--- src/rtl/pkt_input_ctrl_pkg.sv ---
// Shared types and constants for the packet input conditioning stage.
// Holds the debouncer state encoding and the default widths.
package pkt_input_pkg;

  typedef enum logic [1:0] {
    IDLE         = 2'd0,
    PRESS_WAIT   = 2'd1,
    HELD         = 2'd2,
    RELEASE_WAIT = 2'd3
  } db_state_e;

  localparam int CNT_W_DEF = 12;
  localparam int NUM_W     = 2;

endpackage

--- src/rtl/pkt_input_ctrl_if.sv ---
// Board-side bundle for pkt_input_ctrl: raw inputs in, clean strobes and counters out.
// The slave modport is the controller's view; master is the driver of the raw inputs.
interface pkt_input_ctrl_if
  import pkt_input_pkg::*;
#(
  parameter int CNT_W = CNT_W_DEF
);

  logic             btn_send;
  logic             btn_out;
  logic [NUM_W-1:0] sw_num;
  logic [NUM_W-1:0] num;
  logic             send_strobe;
  logic             out_strobe;
  logic [CNT_W-1:0] out_now;
  logic [CNT_W-1:0] sent_count;

  modport master (
    output btn_send, btn_out, sw_num,
    input  num, send_strobe, out_strobe, out_now, sent_count
  );

  modport slave (
    input  btn_send, btn_out, sw_num,
    output num, send_strobe, out_strobe, out_now, sent_count
  );

endinterface

--- src/rtl/pkt_input_ctrl_btn_debounce.sv ---
// Synchronizes one raw pushbutton and emits a single-cycle press event
// after DEBOUNCE_CYCLES consecutive stable high samples.
//   state        | meaning
//   IDLE         | button released and qualified
//   PRESS_WAIT   | counting stable high samples toward a press
//   HELD         | press accepted, event already issued
//   RELEASE_WAIT | counting stable low samples toward release
module btn_debounce
  import pkt_input_pkg::*;
#(
  parameter int DEBOUNCE_CYCLES = 50000
) (
  input  logic clock,
  input  logic reset_n,
  input  logic btn_raw_i,
  output logic press_o
);

  localparam int CW = (DEBOUNCE_CYCLES > 1) ? $clog2(DEBOUNCE_CYCLES) : 1;
  localparam logic [CW-1:0] CNT_LAST = CW'(DEBOUNCE_CYCLES - 1);

  logic      sync1_q, sync2_q;
  db_state_e state_q, state_d;
  logic [CW-1:0] cnt_q, cnt_d;

  always_ff @(posedge clock or negedge reset_n) begin
    if (!reset_n) begin
      sync1_q <= 1'b0;
      sync2_q <= 1'b0;
      state_q <= IDLE;
      cnt_q   <= '0;
    end else begin
      sync1_q <= btn_raw_i;
      sync2_q <= sync1_q;
      state_q <= state_d;
      cnt_q   <= cnt_d;
    end
  end

  always_comb begin
    state_d = state_q;
    cnt_d   = cnt_q;
    press_o = 1'b0;
    case (state_q)
      IDLE: begin
        if (sync2_q) begin
          state_d = PRESS_WAIT;
          cnt_d   = '0;
        end
      end
      PRESS_WAIT: begin
        if (!sync2_q) begin
          state_d = IDLE;
        end else if (cnt_q == CNT_LAST) begin
          state_d = HELD;
          press_o = 1'b1;
        end else begin
          cnt_d = cnt_q + CW'(1);
        end
      end
      HELD: begin
        if (!sync2_q) begin
          state_d = RELEASE_WAIT;
          cnt_d   = '0;
        end
      end
      RELEASE_WAIT: begin
        if (sync2_q) begin
          state_d = HELD;
        end else if (cnt_q == CNT_LAST) begin
          state_d = IDLE;
        end else begin
          cnt_d = cnt_q + CW'(1);
        end
      end
      default: state_d = IDLE;
    endcase
  end

endmodule

--- src/rtl/pkt_input_ctrl.sv ---
// Input conditioning for the QoS packet buffer: debounced send/output strobes,
// packet-class latch, send-before-out arbitration and the two event counters.
module pkt_input_ctrl
  import pkt_input_pkg::*;
#(
  parameter int DEBOUNCE_CYCLES = 50000,
  parameter int CNT_W           = CNT_W_DEF
) (
  input  logic              clock,
  input  logic              reset_n,
  pkt_input_ctrl_if.slave   bus
);

  logic             send_press, out_press;
  logic [NUM_W-1:0] sw_meta_q, sw_sync_q;
  logic [NUM_W-1:0] num_q, num_d;
  logic             send_strobe_q, send_strobe_d;
  logic             out_strobe_q, out_strobe_d;
  logic             out_pending_q, out_pending_d;
  logic [CNT_W-1:0] sent_count_q, sent_count_d;
  logic [CNT_W-1:0] out_now_q, out_now_d;

  btn_debounce #(.DEBOUNCE_CYCLES(DEBOUNCE_CYCLES)) u_db_send (
    .clock     (clock),
    .reset_n   (reset_n),
    .btn_raw_i (bus.btn_send),
    .press_o   (send_press)
  );

  btn_debounce #(.DEBOUNCE_CYCLES(DEBOUNCE_CYCLES)) u_db_out (
    .clock     (clock),
    .reset_n   (reset_n),
    .btn_raw_i (bus.btn_out),
    .press_o   (out_press)
  );

  always_ff @(posedge clock or negedge reset_n) begin
    if (!reset_n) begin
      sw_meta_q     <= '0;
      sw_sync_q     <= '0;
      num_q         <= '0;
      send_strobe_q <= 1'b0;
      out_strobe_q  <= 1'b0;
      out_pending_q <= 1'b0;
      sent_count_q  <= '0;
      out_now_q     <= '0;
    end else begin
      sw_meta_q     <= bus.sw_num;
      sw_sync_q     <= sw_meta_q;
      num_q         <= num_d;
      send_strobe_q <= send_strobe_d;
      out_strobe_q  <= out_strobe_d;
      out_pending_q <= out_pending_d;
      sent_count_q  <= sent_count_d;
      out_now_q     <= out_now_d;
    end
  end

  // A send press always wins the cycle; any out press that collides with it
  // is parked in out_pending and issued on the next free cycle.
  always_comb begin
    send_strobe_d = send_press;
    out_strobe_d  = !send_press && (out_press || out_pending_q);
    out_pending_d = send_press && (out_pending_q || out_press);
    num_d         = send_press ? sw_sync_q : num_q;
    sent_count_d  = sent_count_q + CNT_W'(send_strobe_q);
    out_now_d     = out_now_q + CNT_W'(out_strobe_q);
  end

  assign bus.num         = num_q;
  assign bus.send_strobe = send_strobe_q;
  assign bus.out_strobe  = out_strobe_q;
  assign bus.sent_count  = sent_count_q;
  assign bus.out_now     = out_now_q;

endmodule
--- src/flat_wrapper.sv ---
// flat-port wrapper written by rule: the top's interface ports become plain ports
module pkt_input_ctrl_flat import pkt_input_pkg::*;
#(
  parameter int DEBOUNCE_CYCLES = 50000,
  parameter int CNT_W           = CNT_W_DEF
)
  (clock, reset_n, bus_btn_send, bus_btn_out, bus_sw_num, bus_num, bus_send_strobe, bus_out_strobe, bus_out_now, bus_sent_count);
  pkt_input_ctrl_if #(.CNT_W(CNT_W)) bus_i ();
  input  logic clock;
  input  logic reset_n;
  input wire logic [$bits(bus_i.btn_send)-1:0] bus_btn_send;
  input wire logic [$bits(bus_i.btn_out)-1:0] bus_btn_out;
  input wire logic [$bits(bus_i.sw_num)-1:0] bus_sw_num;
  output wire logic [$bits(bus_i.num)-1:0] bus_num;
  output wire logic [$bits(bus_i.send_strobe)-1:0] bus_send_strobe;
  output wire logic [$bits(bus_i.out_strobe)-1:0] bus_out_strobe;
  output wire logic [$bits(bus_i.out_now)-1:0] bus_out_now;
  output wire logic [$bits(bus_i.sent_count)-1:0] bus_sent_count;
  assign bus_i.btn_send = bus_btn_send;
  assign bus_i.btn_out = bus_btn_out;
  assign bus_i.sw_num = bus_sw_num;
  assign bus_num = bus_i.num;
  assign bus_send_strobe = bus_i.send_strobe;
  assign bus_out_strobe = bus_i.out_strobe;
  assign bus_out_now = bus_i.out_now;
  assign bus_sent_count = bus_i.sent_count;
  pkt_input_ctrl #(.DEBOUNCE_CYCLES(DEBOUNCE_CYCLES), .CNT_W(CNT_W)) u_core (.clock(clock), .reset_n(reset_n), .bus(bus_i));
endmodule
--- config.mk ---
export PLATFORM = ihp-sg13g2
export DESIGN_NAME = pkt_input_ctrl_flat
export DESIGN_NICKNAME = d
export VERILOG_FILES = /design/src/rtl/pkt_input_ctrl_pkg.sv /design/src/rtl/pkt_input_ctrl_if.sv /design/src/rtl/pkt_input_ctrl_btn_debounce.sv /design/src/rtl/pkt_input_ctrl.sv /design/src/flat_wrapper.sv
export SDC_FILE = /design/constraint.sdc
export NUM_CORES = 1
export LEC_CHECK = 0
export ABC_CLOCK_PERIOD_IN_PS = 2800
export BUFFER_PORTS_ARGS = -buffer_cell sg13g2_buf_2
export CORE_UTILIZATION = 63
export DETAILED_ROUTE_END_ITERATION = 7
export PLACE_DENSITY = 0.87
export RECOVER_POWER = 50
export SETUP_SLACK_MARGIN = 0.02
export SYNTH_ARGS = -nofsm -noshare
export SYNTH_HDL_FRONTEND = slang
export SYNTH_SLANG_ARGS = --single-unit
--- constraint.sdc ---
create_clock -name clock -period 2.8 [get_ports clock]
set_input_delay 0.28 -clock clock [delete_from_list [all_inputs] [get_ports clock]]
set_output_delay 0.28 -clock clock [all_outputs]
set_load 0.01 [all_outputs]
==> results of run 1 <==
## cells by family after synthesis
| kind of cell | count (synthesis) | share of synthesized area |
|---|---|---|
| and+or+nand+nor | 143 | 0.221 |
| DFF | 73 | 0.579 |
| AOI/OAI and AO/OA | 44 | 0.0716 |
| xor gates and xnor gates | 32 | 0.0752 |
| buffers and inverters | 20 | 0.0208 |
| muxes | 11 | 0.0323 |
## power breakdown
part | switching [mW] | internal [mW]
sequential | 0.0205 | 1.44
combinational | 0.0389 | 0.0227
clock | 0.273 | 0.438
## through the flow
stage / utilization / cell area (sq um)
global placement: 0.702 / 6530
global route: 0.750 / 6970
detailed placement: 0.702 / 6530
floorplan: - / 6180
finish: 0.750 / 6970
CTS: 0.748 / 6960
## registers in the layout (all words and copies together) (netlist names), 2 cells and up
| name | flops |
|---|---|
| u_core.bus.num | 2 |
| u_core.bus.out_now | 12 |
| u_core.bus.sent_count | 12 |
| u_core.sw_meta_q | 2 |
| u_core.sw_sync_q | 2 |
| u_core.u_db_out.cnt_q | 16 |
| u_core.u_db_out.state_q | 2 |
| u_core.u_db_send.cnt_q | 16 |
| u_core.u_db_send.state_q | 2 |
## final timing paths
check / startpoint / to / slack, ps / cells after the start
min: bus_btn_out / u_core.u_db_out.sync1_q / 30 / 1
max reg2reg: u_core.u_db_send.cnt_q[1] / u_core.bus.num[1] / 1280 / 4
min reg2reg: u_core.u_db_out.sync1_q / u_core.u_db_out.sync2_q / 190 / 0
max in group asynchronous: reset_n / u_core.sw_meta_q[0] / 1800 / 4
max: u_core.u_db_send.cnt_q[1] / u_core.bus.num[1] / 1280 / 4
min in group asynchronous: reset_n / u_core.sw_meta_q[1] / 260 / 1
## area by class of cell
cell class              instances  area [sq um]  share of cell area
clock buffers                  17           392              0.0562
clock inverters                 7          38.1             0.00547
inverters                      13          70.8              0.0102
multi-input cells             230          2470               0.355
flip-flops and latches         73          3580               0.513
repair buffers                 49           419              0.0601
## cells in the final DEF (no fill, tap or decap), types with 2 or more instances in the layout
cell type  instances
nor2_1            24
and2_1            11
buf_2             30
and4_1             3
o21ai_1           23
xnor2_1           22
nor3_1            12
dfrbpq_1          73
nand4_1           19
buf_8             16
or4_1              3
inv_1             20
buf_1             18
xor2_1            10
nor4_2             2
a221oi_1           3
a21o_1             7
nand2b_1           5
nor2b_1            7
nand2_1           20
nand3_1           19
a21oi_1           10
or3_1              5
mux2_1            11
or2_1              2
nor4_1             5
## timing repair
action                                  in CTS  in global routing
hold endpoints to repair                     0                  1
gates resized for setup                      0                  0
endpoints found under the setup margin       0                  0
hold buffers                                 0                  1
## metal layers
metal   track usage  wire length, um
Metal2        0.211             5160
Metal3        0.111             3910
Metal4      0.00105              407
Metal5            0                0
==> results.md, run 1 <==
* Status: finished with violations
* Failing checks: max-fanout violations
* CP Launch Type: register
* CTS tree: built
* Area of the die at roughly 18000 sq um
* Bufs and invs on worst path at 0
* Vias at approximately 2600
* Leak pwr at 192 nW
* CP Cell Sequence: nand4_1, nor4_2, and4_2, mux2_1
* Finished Layout Cells at between 300 and 400
* Final WS setup at 1280 ps
* Sequential area share after synthesis at 0.579
* Synth Register Bits at 73
* Fraction of layout cells with a size suffix above 1 at 0.136
* Initial core utilization at 0.665
* Core ar. at 9300 sq um
* Top cells by count, synth: dfrbpq_1, nor2_1, o21ai_1
* Clk Latency, worst-skew pair at 340 ps
* Row cnt at 25
* Placed cells at around 360
* Synth cell types at 32
* Final hold violation count at 0
* P&R area growth vs syn at 12.8%
* Vias per cell at 6.66
* Max-fanout violation count at 1
* Routability cong. at around 0.46
* Power Total at between 2 and 2.5 mW
* Pin count of the biggest net entering global routing at 17
* Iter 0 DRT Violations at around 220
* Synth Flop Type: dfrbpq_1
* Synth area leaders: dfrbpq_1, xnor2_1, o21ai_1
* Top-count cell post-synth: dfrbpq_1
* Avg Cell Area, Syn at roughly 19 sq um
* Fin Hold WS at 32.5 ps
* Clock skew at just over 8 ps
* CTS root buf: buf_4
* # diodes at 0
* Die width at ~130 um
* Ys Warns at 1
* Final min period at 1520 ps
* Drt drc at 0
* Unrepaired setup endpoints after global routing: false
* Syn_nets at roughly 330
* Final-report max-slew violation count at 0
* Gr ovfl total at 0
* Total CTS buffers at 17
* Worst slew pin tran at 412 ps
* Worst min path class: input port to register
* Buffers added on ports at 33
* Place WS at 1300 ps
* Vias in the first global route at ~2500
* Crit path DAT at about 1700 ps
* Crit-path leading delay family: simple AND/OR/NAND/NOR gates
* Routed wire length at 9.48 mm
* Initial antenna violation count at 0
* PwrDens at about 320 nW/um^2
* Total track usage at 0.0778
* Critical Path Sink Type: register
* Die height at approximately 130 um
* DRT Pass-1 Iters at 4
* WL per Instance at between 20 and 25 um
* Final period util at 0.542
* Setup fix buffers added after clock tree synthesis at 0
* Post-Syn Area at between 6000 and 7000 sq um
* Slowest-stage cell, CP: nand4_1
* Clock buffer depth at 2
* Critical Path Fanout Max at 8
* IO Count at 34
* Fin nets at between 300 and 400
* Max Cap Violations at 0
* Post-synth top area share at 0.579
* Fill cells at approximately 370
* Setup-failing EPs final at 0
* Fmax achieved at about 660 MHz
* Tap Cells at 0
* CP peak stage delay at between 300 and 400 ps
* Final ANT Viol Nets at 0
* H-tree Lvls at 4
* Dpl hpwl at roughly 6.8 mm
* First-pass GRT wire length at between 15 and 20 mm
* VDD IR max at 3.06 mV
* Setup CP Type: register to register
* Slew Limit Headroom at 0.836
* Worst Path Required at around 3000 ps
* Clock Sinks at between 70 and 80
* Clock slew at reported path FFs at about 30 ps
* Area leader, netlist: dfrbpq_1
* TNS Setup at 0 ps
* Post-Synthesis Cells at roughly 320
Note: power is estimated with default switching activity, not from simulation.
==> run 2: changes to the inputs <==
--- a/config.mk
+++ b/config.mk
@@ -5,11 +5,11 @@
 export SDC_FILE = /design/constraint.sdc
 export NUM_CORES = 1
 export LEC_CHECK = 0
-export ABC_CLOCK_PERIOD_IN_PS = 2800
+export ABC_CLOCK_PERIOD_IN_PS = 1450
 export BUFFER_PORTS_ARGS = -buffer_cell sg13g2_buf_2
-export CORE_UTILIZATION = 63
+export CORE_UTILIZATION = 58
 export DETAILED_ROUTE_END_ITERATION = 7
-export PLACE_DENSITY = 0.87
+export PLACE_DENSITY = 0.81
 export RECOVER_POWER = 50
 export SETUP_SLACK_MARGIN = 0.02
 export SYNTH_ARGS = -nofsm -noshare
==> constraint.sdc (replaced) <==
create_clock -name clock -period 1.45 [get_ports clock]
set_input_delay 0.145 -clock clock [delete_from_list [all_inputs] [get_ports clock]]
set_output_delay 0.145 -clock clock [all_outputs]
set_load 0.01 [all_outputs]
==> results.md, run 2 (synthesis results as in run 1) <==
* Max Cap Violations at 0
* Reg-to-reg slack, setup at between 200 and 250 ps
* Clk Latency, worst-skew pair at 330 ps
* Vias per cell at 6.42
* Worst Path Required at 1670 ps
* Critical R2R Capture: u_core.u_db_send.cnt_q[11]
* VDD IR max at roughly 4.5 mV
* Drt drc at 0
* Critical Path Fanout Max at 8
* Fin nets at around 400
* Vias at roughly 2600
* Die height at ~140 um
* Unrepaired setup endpoints after global routing: false
* Die width at 138 um
* Max-fanout violation count at 1
* Row cnt at 26
* CP endpoint: u_core.u_db_send.cnt_q[11]
* Final ANT Viol Nets at 0
* Power Total at between 4 and 5 mW
* DRT Pass-1 Iters at 4
* Area of the die at 19100 sq um
* Cts repair resizes at 0
* Placed cells at about 380
* DR WL Metal4 at roughly 180 um
* Clock slew at reported path FFs at approximately 30 ps
* Crit. Startpoint: u_core.u_db_send.cnt_q[1]
* Gr ovfl total at 0
* Crit path DAT at about 1500 ps
* Leak pwr at 226 nW
* CP Launch Type: register
* Dpl hpwl at between 7 and 8 mm
* Final min period at ~1200 ps
* Final period util at 0.850
* Top Registers: u_core.u_db_out.cnt_q (16), u_core.u_db_send.cnt_q (16)
* First-pass GRT wire length at ~16 mm
* Fmax achieved at between 800 and 900 MHz
* Slew Limit Headroom at 0.890
* Clock buffer depth at 2
* Failing checks: max-fanout violations
* Fill cells at ~460
* Initial antenna violation count at 0
* Worst R2R Path Depth at 6
* Core ar. at between 10000 and 15000 sq um
* WL Metal2 at between 5 and 6 mm
* Vias in the first global route at around 2600
* Worst slew pin tran at about 270 ps
* Setup-failing EPs final at 0
* Finished Layout Cells at 405
* Status: finished with violations
* Routability cong. at between 0.4 and 0.5
* IO Count at 34
* Routed wire length at ~9.7 mm
* Total track usage at 0.0726
* Final hold violation count at 0
* CTS tree: built
* PwrDens at approximately 600 nW/um^2
* Total CTS buffers at 17
* # diodes at 0
* Reg-to-reg startpoint: u_core.u_db_send.cnt_q[1]
* Tap Cells at 0
* Commonest cells after routing, fill and taps aside: dfrbpq_1, buf_2, buf_1
* Clock Sinks at 73
* Worst min path class: input port to asynchronous set/reset pin
* Initial core utilization at 0.612
* TNS Setup at 0 ps
* Commonest non-fill, non-tap cell in the layout: dfrbpq_1
* WL per Instance at between 20 and 25 um
* CTS root buf: buf_4
* Pin count of the biggest net entering global routing at 17
* CP Cell Sequence: nand4_1, buf_4, buf_1, nor4_1, nand2_1, mux2_1
* Final-report max-slew violation count at 0
* Fin Hold WS at roughly 110 ps
* Clock skew at between 6 and 7 ps
* Fraction of layout cells with a size suffix above 1 at 0.138
* Iter 0 DRT Violations at 150
* Setup CP Type: register to register
* H-tree Lvls at 4
* Critical Path Sink Type: register
* WL Metal3 at 4.11 mm
* CP peak stage delay at about 250 ps
* Slowest-stage cell, CP: nor4_1
* Buffers added on ports at 33
* P&R area growth vs syn at 15.3%
==> run 2: worst max-delay path, delay by kind of cell (launching register included) <==
kind | cells | cell delay, ps
flip-flops | 1 | 240
buffers and inverters | 2 | 220
multiplexers | 1 | 150
AND/OR/NAND/NOR | 3 | 510
==> run 2: area by class of cell <==
type	instances	area [sq um]	area share
sequential	73	3580	0.502
multi-input combinational	230	2470	0.347
timing repair buffer	65	573	0.0805
clock buffer	17	392	0.0550
inverter	13	70.8	0.00993
clock inverter	7	38.1	0.00535
==> run 2: through the flow <==
step,worst slack (ps),area (sq um),utilization
6_report,217,7130,0.706
4_1_cts,122,7120,0.705
3_5_place_dp,144,6620,0.656
3_3_place_gp,200,6620,0.656
2_1_floorplan,290,6180,-
5_1_grt,140,7130,0.706
==> run 2: layer usage <==
layer | part of all wire | vias up | global-route usage
Metal2 | 0.56 | 1190 | 0.188
Metal4 | 0.018 | 0 | 0
Metal5 | 0 | - | 0
Metal1 | - | 1366 | -
Metal3 | 0.43 | 46 | 0.112
==> run 2: power by group <==
part           switching [mW]  internal [mW]
logic                  0.0761         0.0509
registers              0.0378           2.78
clock network           0.519          0.845
==> run 2: what timing repair did <==
item,4_1_cts,5_1_grt
hold endpoints to repair,4,0
hold buffers,4,0
setup endpoints to repair,0,1
setup buffers,0,1
==> run 2: worst min-delay path by stage <==
stage / endpoint / slack, ps / start
after global routing: u_core.u_db_send.cnt_q[9] / 120 / reset_n
after CTS: u_core.u_db_send.cnt_q[9] / 40 / reset_n
after detailed placement: u_core.u_db_send.sync2_q / 180 / u_core.u_db_send.sync1_q
after floorplan: u_core.sw_meta_q[0] / 180 / bus_sw_num[0]
final: u_core.u_db_send.cnt_q[9] / 110 / reset_n
after global placement: u_core.u_db_send.sync2_q / 180 / u_core.u_db_send.sync1_q
==> run 3: changes to the inputs <==
--- a/config.mk
+++ b/config.mk
@@ -5,7 +5,7 @@
 export SDC_FILE = /design/constraint.sdc
 export NUM_CORES = 1
 export LEC_CHECK = 0
-export ABC_CLOCK_PERIOD_IN_PS = 1450
+export ABC_CLOCK_PERIOD_IN_PS = 1300
 export BUFFER_PORTS_ARGS = -buffer_cell sg13g2_buf_2
 export CORE_UTILIZATION = 58
 export DETAILED_ROUTE_END_ITERATION = 7
==> constraint.sdc (replaced) <==
create_clock -name clock -period 1.3 [get_ports clock]
set_input_delay 0.13 -clock clock [delete_from_list [all_inputs] [get_ports clock]]
set_output_delay 0.13 -clock clock [all_outputs]
set_load 0.01 [all_outputs]
==> results.md, run 3 (synthesis results as in run 1) <==
* P&R area growth vs syn at 16.9%
* Area of the die at around 19000 sq um
* Buffers added on ports at 33
* CTS root buf: buf_4
* Top Registers: u_core.u_db_out.cnt_q (16), u_core.u_db_send.cnt_q (16)
* Worst Min Path Start: u_core.u_db_out.sync1_q
* Iter 0 DRT Violations at around 170
* Final hold violation count at 0
* Vias at about 2700
* Die width at around 140 um
* Initial core utilization at 0.612
* Critical Path Sink Type: register
* Bufs and invs on worst path at 1
* Routed wire length at around 10 mm
* Dpl hpwl at approximately 7.6 mm
* IO Count at 34
* VDD IR max at between 7 and 8 mV
* Worst Path Required at 1520 ps
* Clock Sinks at 73
* DR WL Metal4 at around 200 um
* Fraction of layout cells with a size suffix above 1 at 0.132
* Clk Latency, worst-skew pair at between 300 and 400 ps
* Row cnt at 26
* First-pass GRT wire length at between 15 and 20 mm
* Final period util at 0.950
* CTS tree: built
* Commonest cells after routing, fill and taps aside: dfrbpq_1, buf_1, buf_2
* Die height at ~140 um
* WL Metal2 at 5.77 mm
* Power Total at 4.84 mW
* Leak pwr at roughly 220 nW
* Critical R2R Capture: u_core.u_db_send.cnt_q[15]
* Top layer in use: Metal5
* Pin count of the biggest net entering global routing at 17
* Final min period at around 1200 ps
* Worst R2R Path Depth at 5
* Worst min path class: register to register
* Final-report max-slew violation count at 0
* Commonest non-fill, non-tap cell in the layout: dfrbpq_1
* Tap Cells at 0
* PwrDens at between 600 and 700 nW/um^2
* Reg-to-reg slack, setup at approximately 65 ps
* Max-fanout violation count at 1
* Slew Limit Headroom at 0.896
* Failing checks: max-fanout violations
* Final ANT Viol Nets at 0
* Status: finished with violations
* Initial antenna violation count at 0
* Worst slew pin tran at approximately 260 ps
* Vias per cell at ~6.5
* Drt drc at 0
* Placed cells at ~390
* H-tree Lvls at 4
* Core ar. at between 10000 and 15000 sq um
* WL per Instance at 24.7 um
* Setup CP Type: register to register
* Reg-to-reg startpoint: u_core.u_db_send.cnt_q[2]
* Max Cap Violations at 0
* CP Launch Type: register
* Critical Path Fanout Max at 5
* WHS Endpoint: u_core.u_db_out.sync2_q
* CP Cell Sequence: nand4_1, buf_1, or4_2, nor3_2, mux2_1
* Setup-failing EPs final at 0
* Finished Layout Cells at approximately 420
* # diodes at 0
* DRT Pass-1 Iters at 4
* Unrepaired setup endpoints after global routing: false
* Fmax achieved at just over 800 MHz
* Slowest-stage cell, CP: or4_2
* Clock skew at roughly 4.6 ps
* Routability cong. at between 0.4 and 0.5
* Total CTS buffers at 17
* Total track usage at 0.0783
* Clock slew at reported path FFs at approximately 30 ps
* CP peak stage delay at between 300 and 400 ps
* Crit path DAT at around 1500 ps
* WL Metal3 at around 4.3 mm
* Gr ovfl total at 0
* Fin nets at ~420
* Crit-path leading delay family: simple AND/OR/NAND/NOR gates
* TNS Setup at 0 ps
* Clock buffer depth at 2
* Hold path depth at 0
* Vias in the first global route at approximately 2800
==> run 3: cell count changes in the layout (fill, tap and decap cells not counted), sizes merged <==
cell,change
buf,+12
dlygate4sd3,+1
==> run 3: cell type report <==
class                      count  area [sq um]
clock buffer                  17           392
timing repair buffer          78           664
clock inverter                 7          38.1
inverter                      13          70.8
sequential                    73          3580
fill                         445          2870
multi-input combinational    230          2480
==> run 3: metal layers <==
| layer | GRT usage | vias to the layer above |
|---|---|---|
| Metal1 | - | 1399 |
| Metal2 | 0.209 | 1260 |
| Metal4 | 0.00146 | 2 |
| Metal5 | 0 | - |
| Metal3 | 0.115 | 56 |
==> run 3: repair_timing <==
item / 4_1_cts / 5_1_grt
gates resized for setup: 0 / 5
endpoints found under the setup margin: 0 / 12
hold buffers: 5 / 0
endpoints found under the hold margin: 6 / 0
setup buffers: 0 / 3
==> run 3: through the flow <==
stage	area [sq um]	worst slack, ps	hold slack [ps]	util
2_1_floorplan	6180	140	162	-
5_1_grt	7220	9.16	203	0.715
6_report	7220	65.4	194	0.715
4_1_cts	7200	27.0	197	0.714
3_3_place_gp	6690	84.1	184	0.663
3_5_place_dp	6690	38.0	187	0.663
==> run 3: worst register-to-register path, delay by kind of cell, from the launching register on <==
kind          cells  stage delay [ps]
buf+inv           1              120
flops             1              200
mux               1              170
simple gates      3              620
==> run 3: worst max path at each step <==
stage                     slack [ps]  cells past startpoint                 startpoint                         end
after floorplan                  140                      5  u_core.u_db_send.cnt_q[1]           u_core.bus.num[0]
after global placement            80                      5  u_core.u_db_send.cnt_q[3]  u_core.u_db_send.cnt_q[11]
after detailed placement          40                      5  u_core.u_db_send.cnt_q[3]  u_core.u_db_send.cnt_q[11]
after CTS                         30                      5  u_core.u_db_send.cnt_q[3]  u_core.u_db_send.cnt_q[11]
after global routing               9                      5  u_core.u_db_send.cnt_q[3]  u_core.u_db_send.cnt_q[15]
final                             70                      5  u_core.u_db_send.cnt_q[2]  u_core.u_db_send.cnt_q[15]
==> run 3: where the power goes <==
| group | internal, mW | switching [mW] |
|---|---|---|
| Sequential | 3.10 | 0.0355 |
| Combinational | 0.0643 | 0.101 |
| Clock | 0.943 | 0.594 |
| Total | 4.11 | 0.731 |
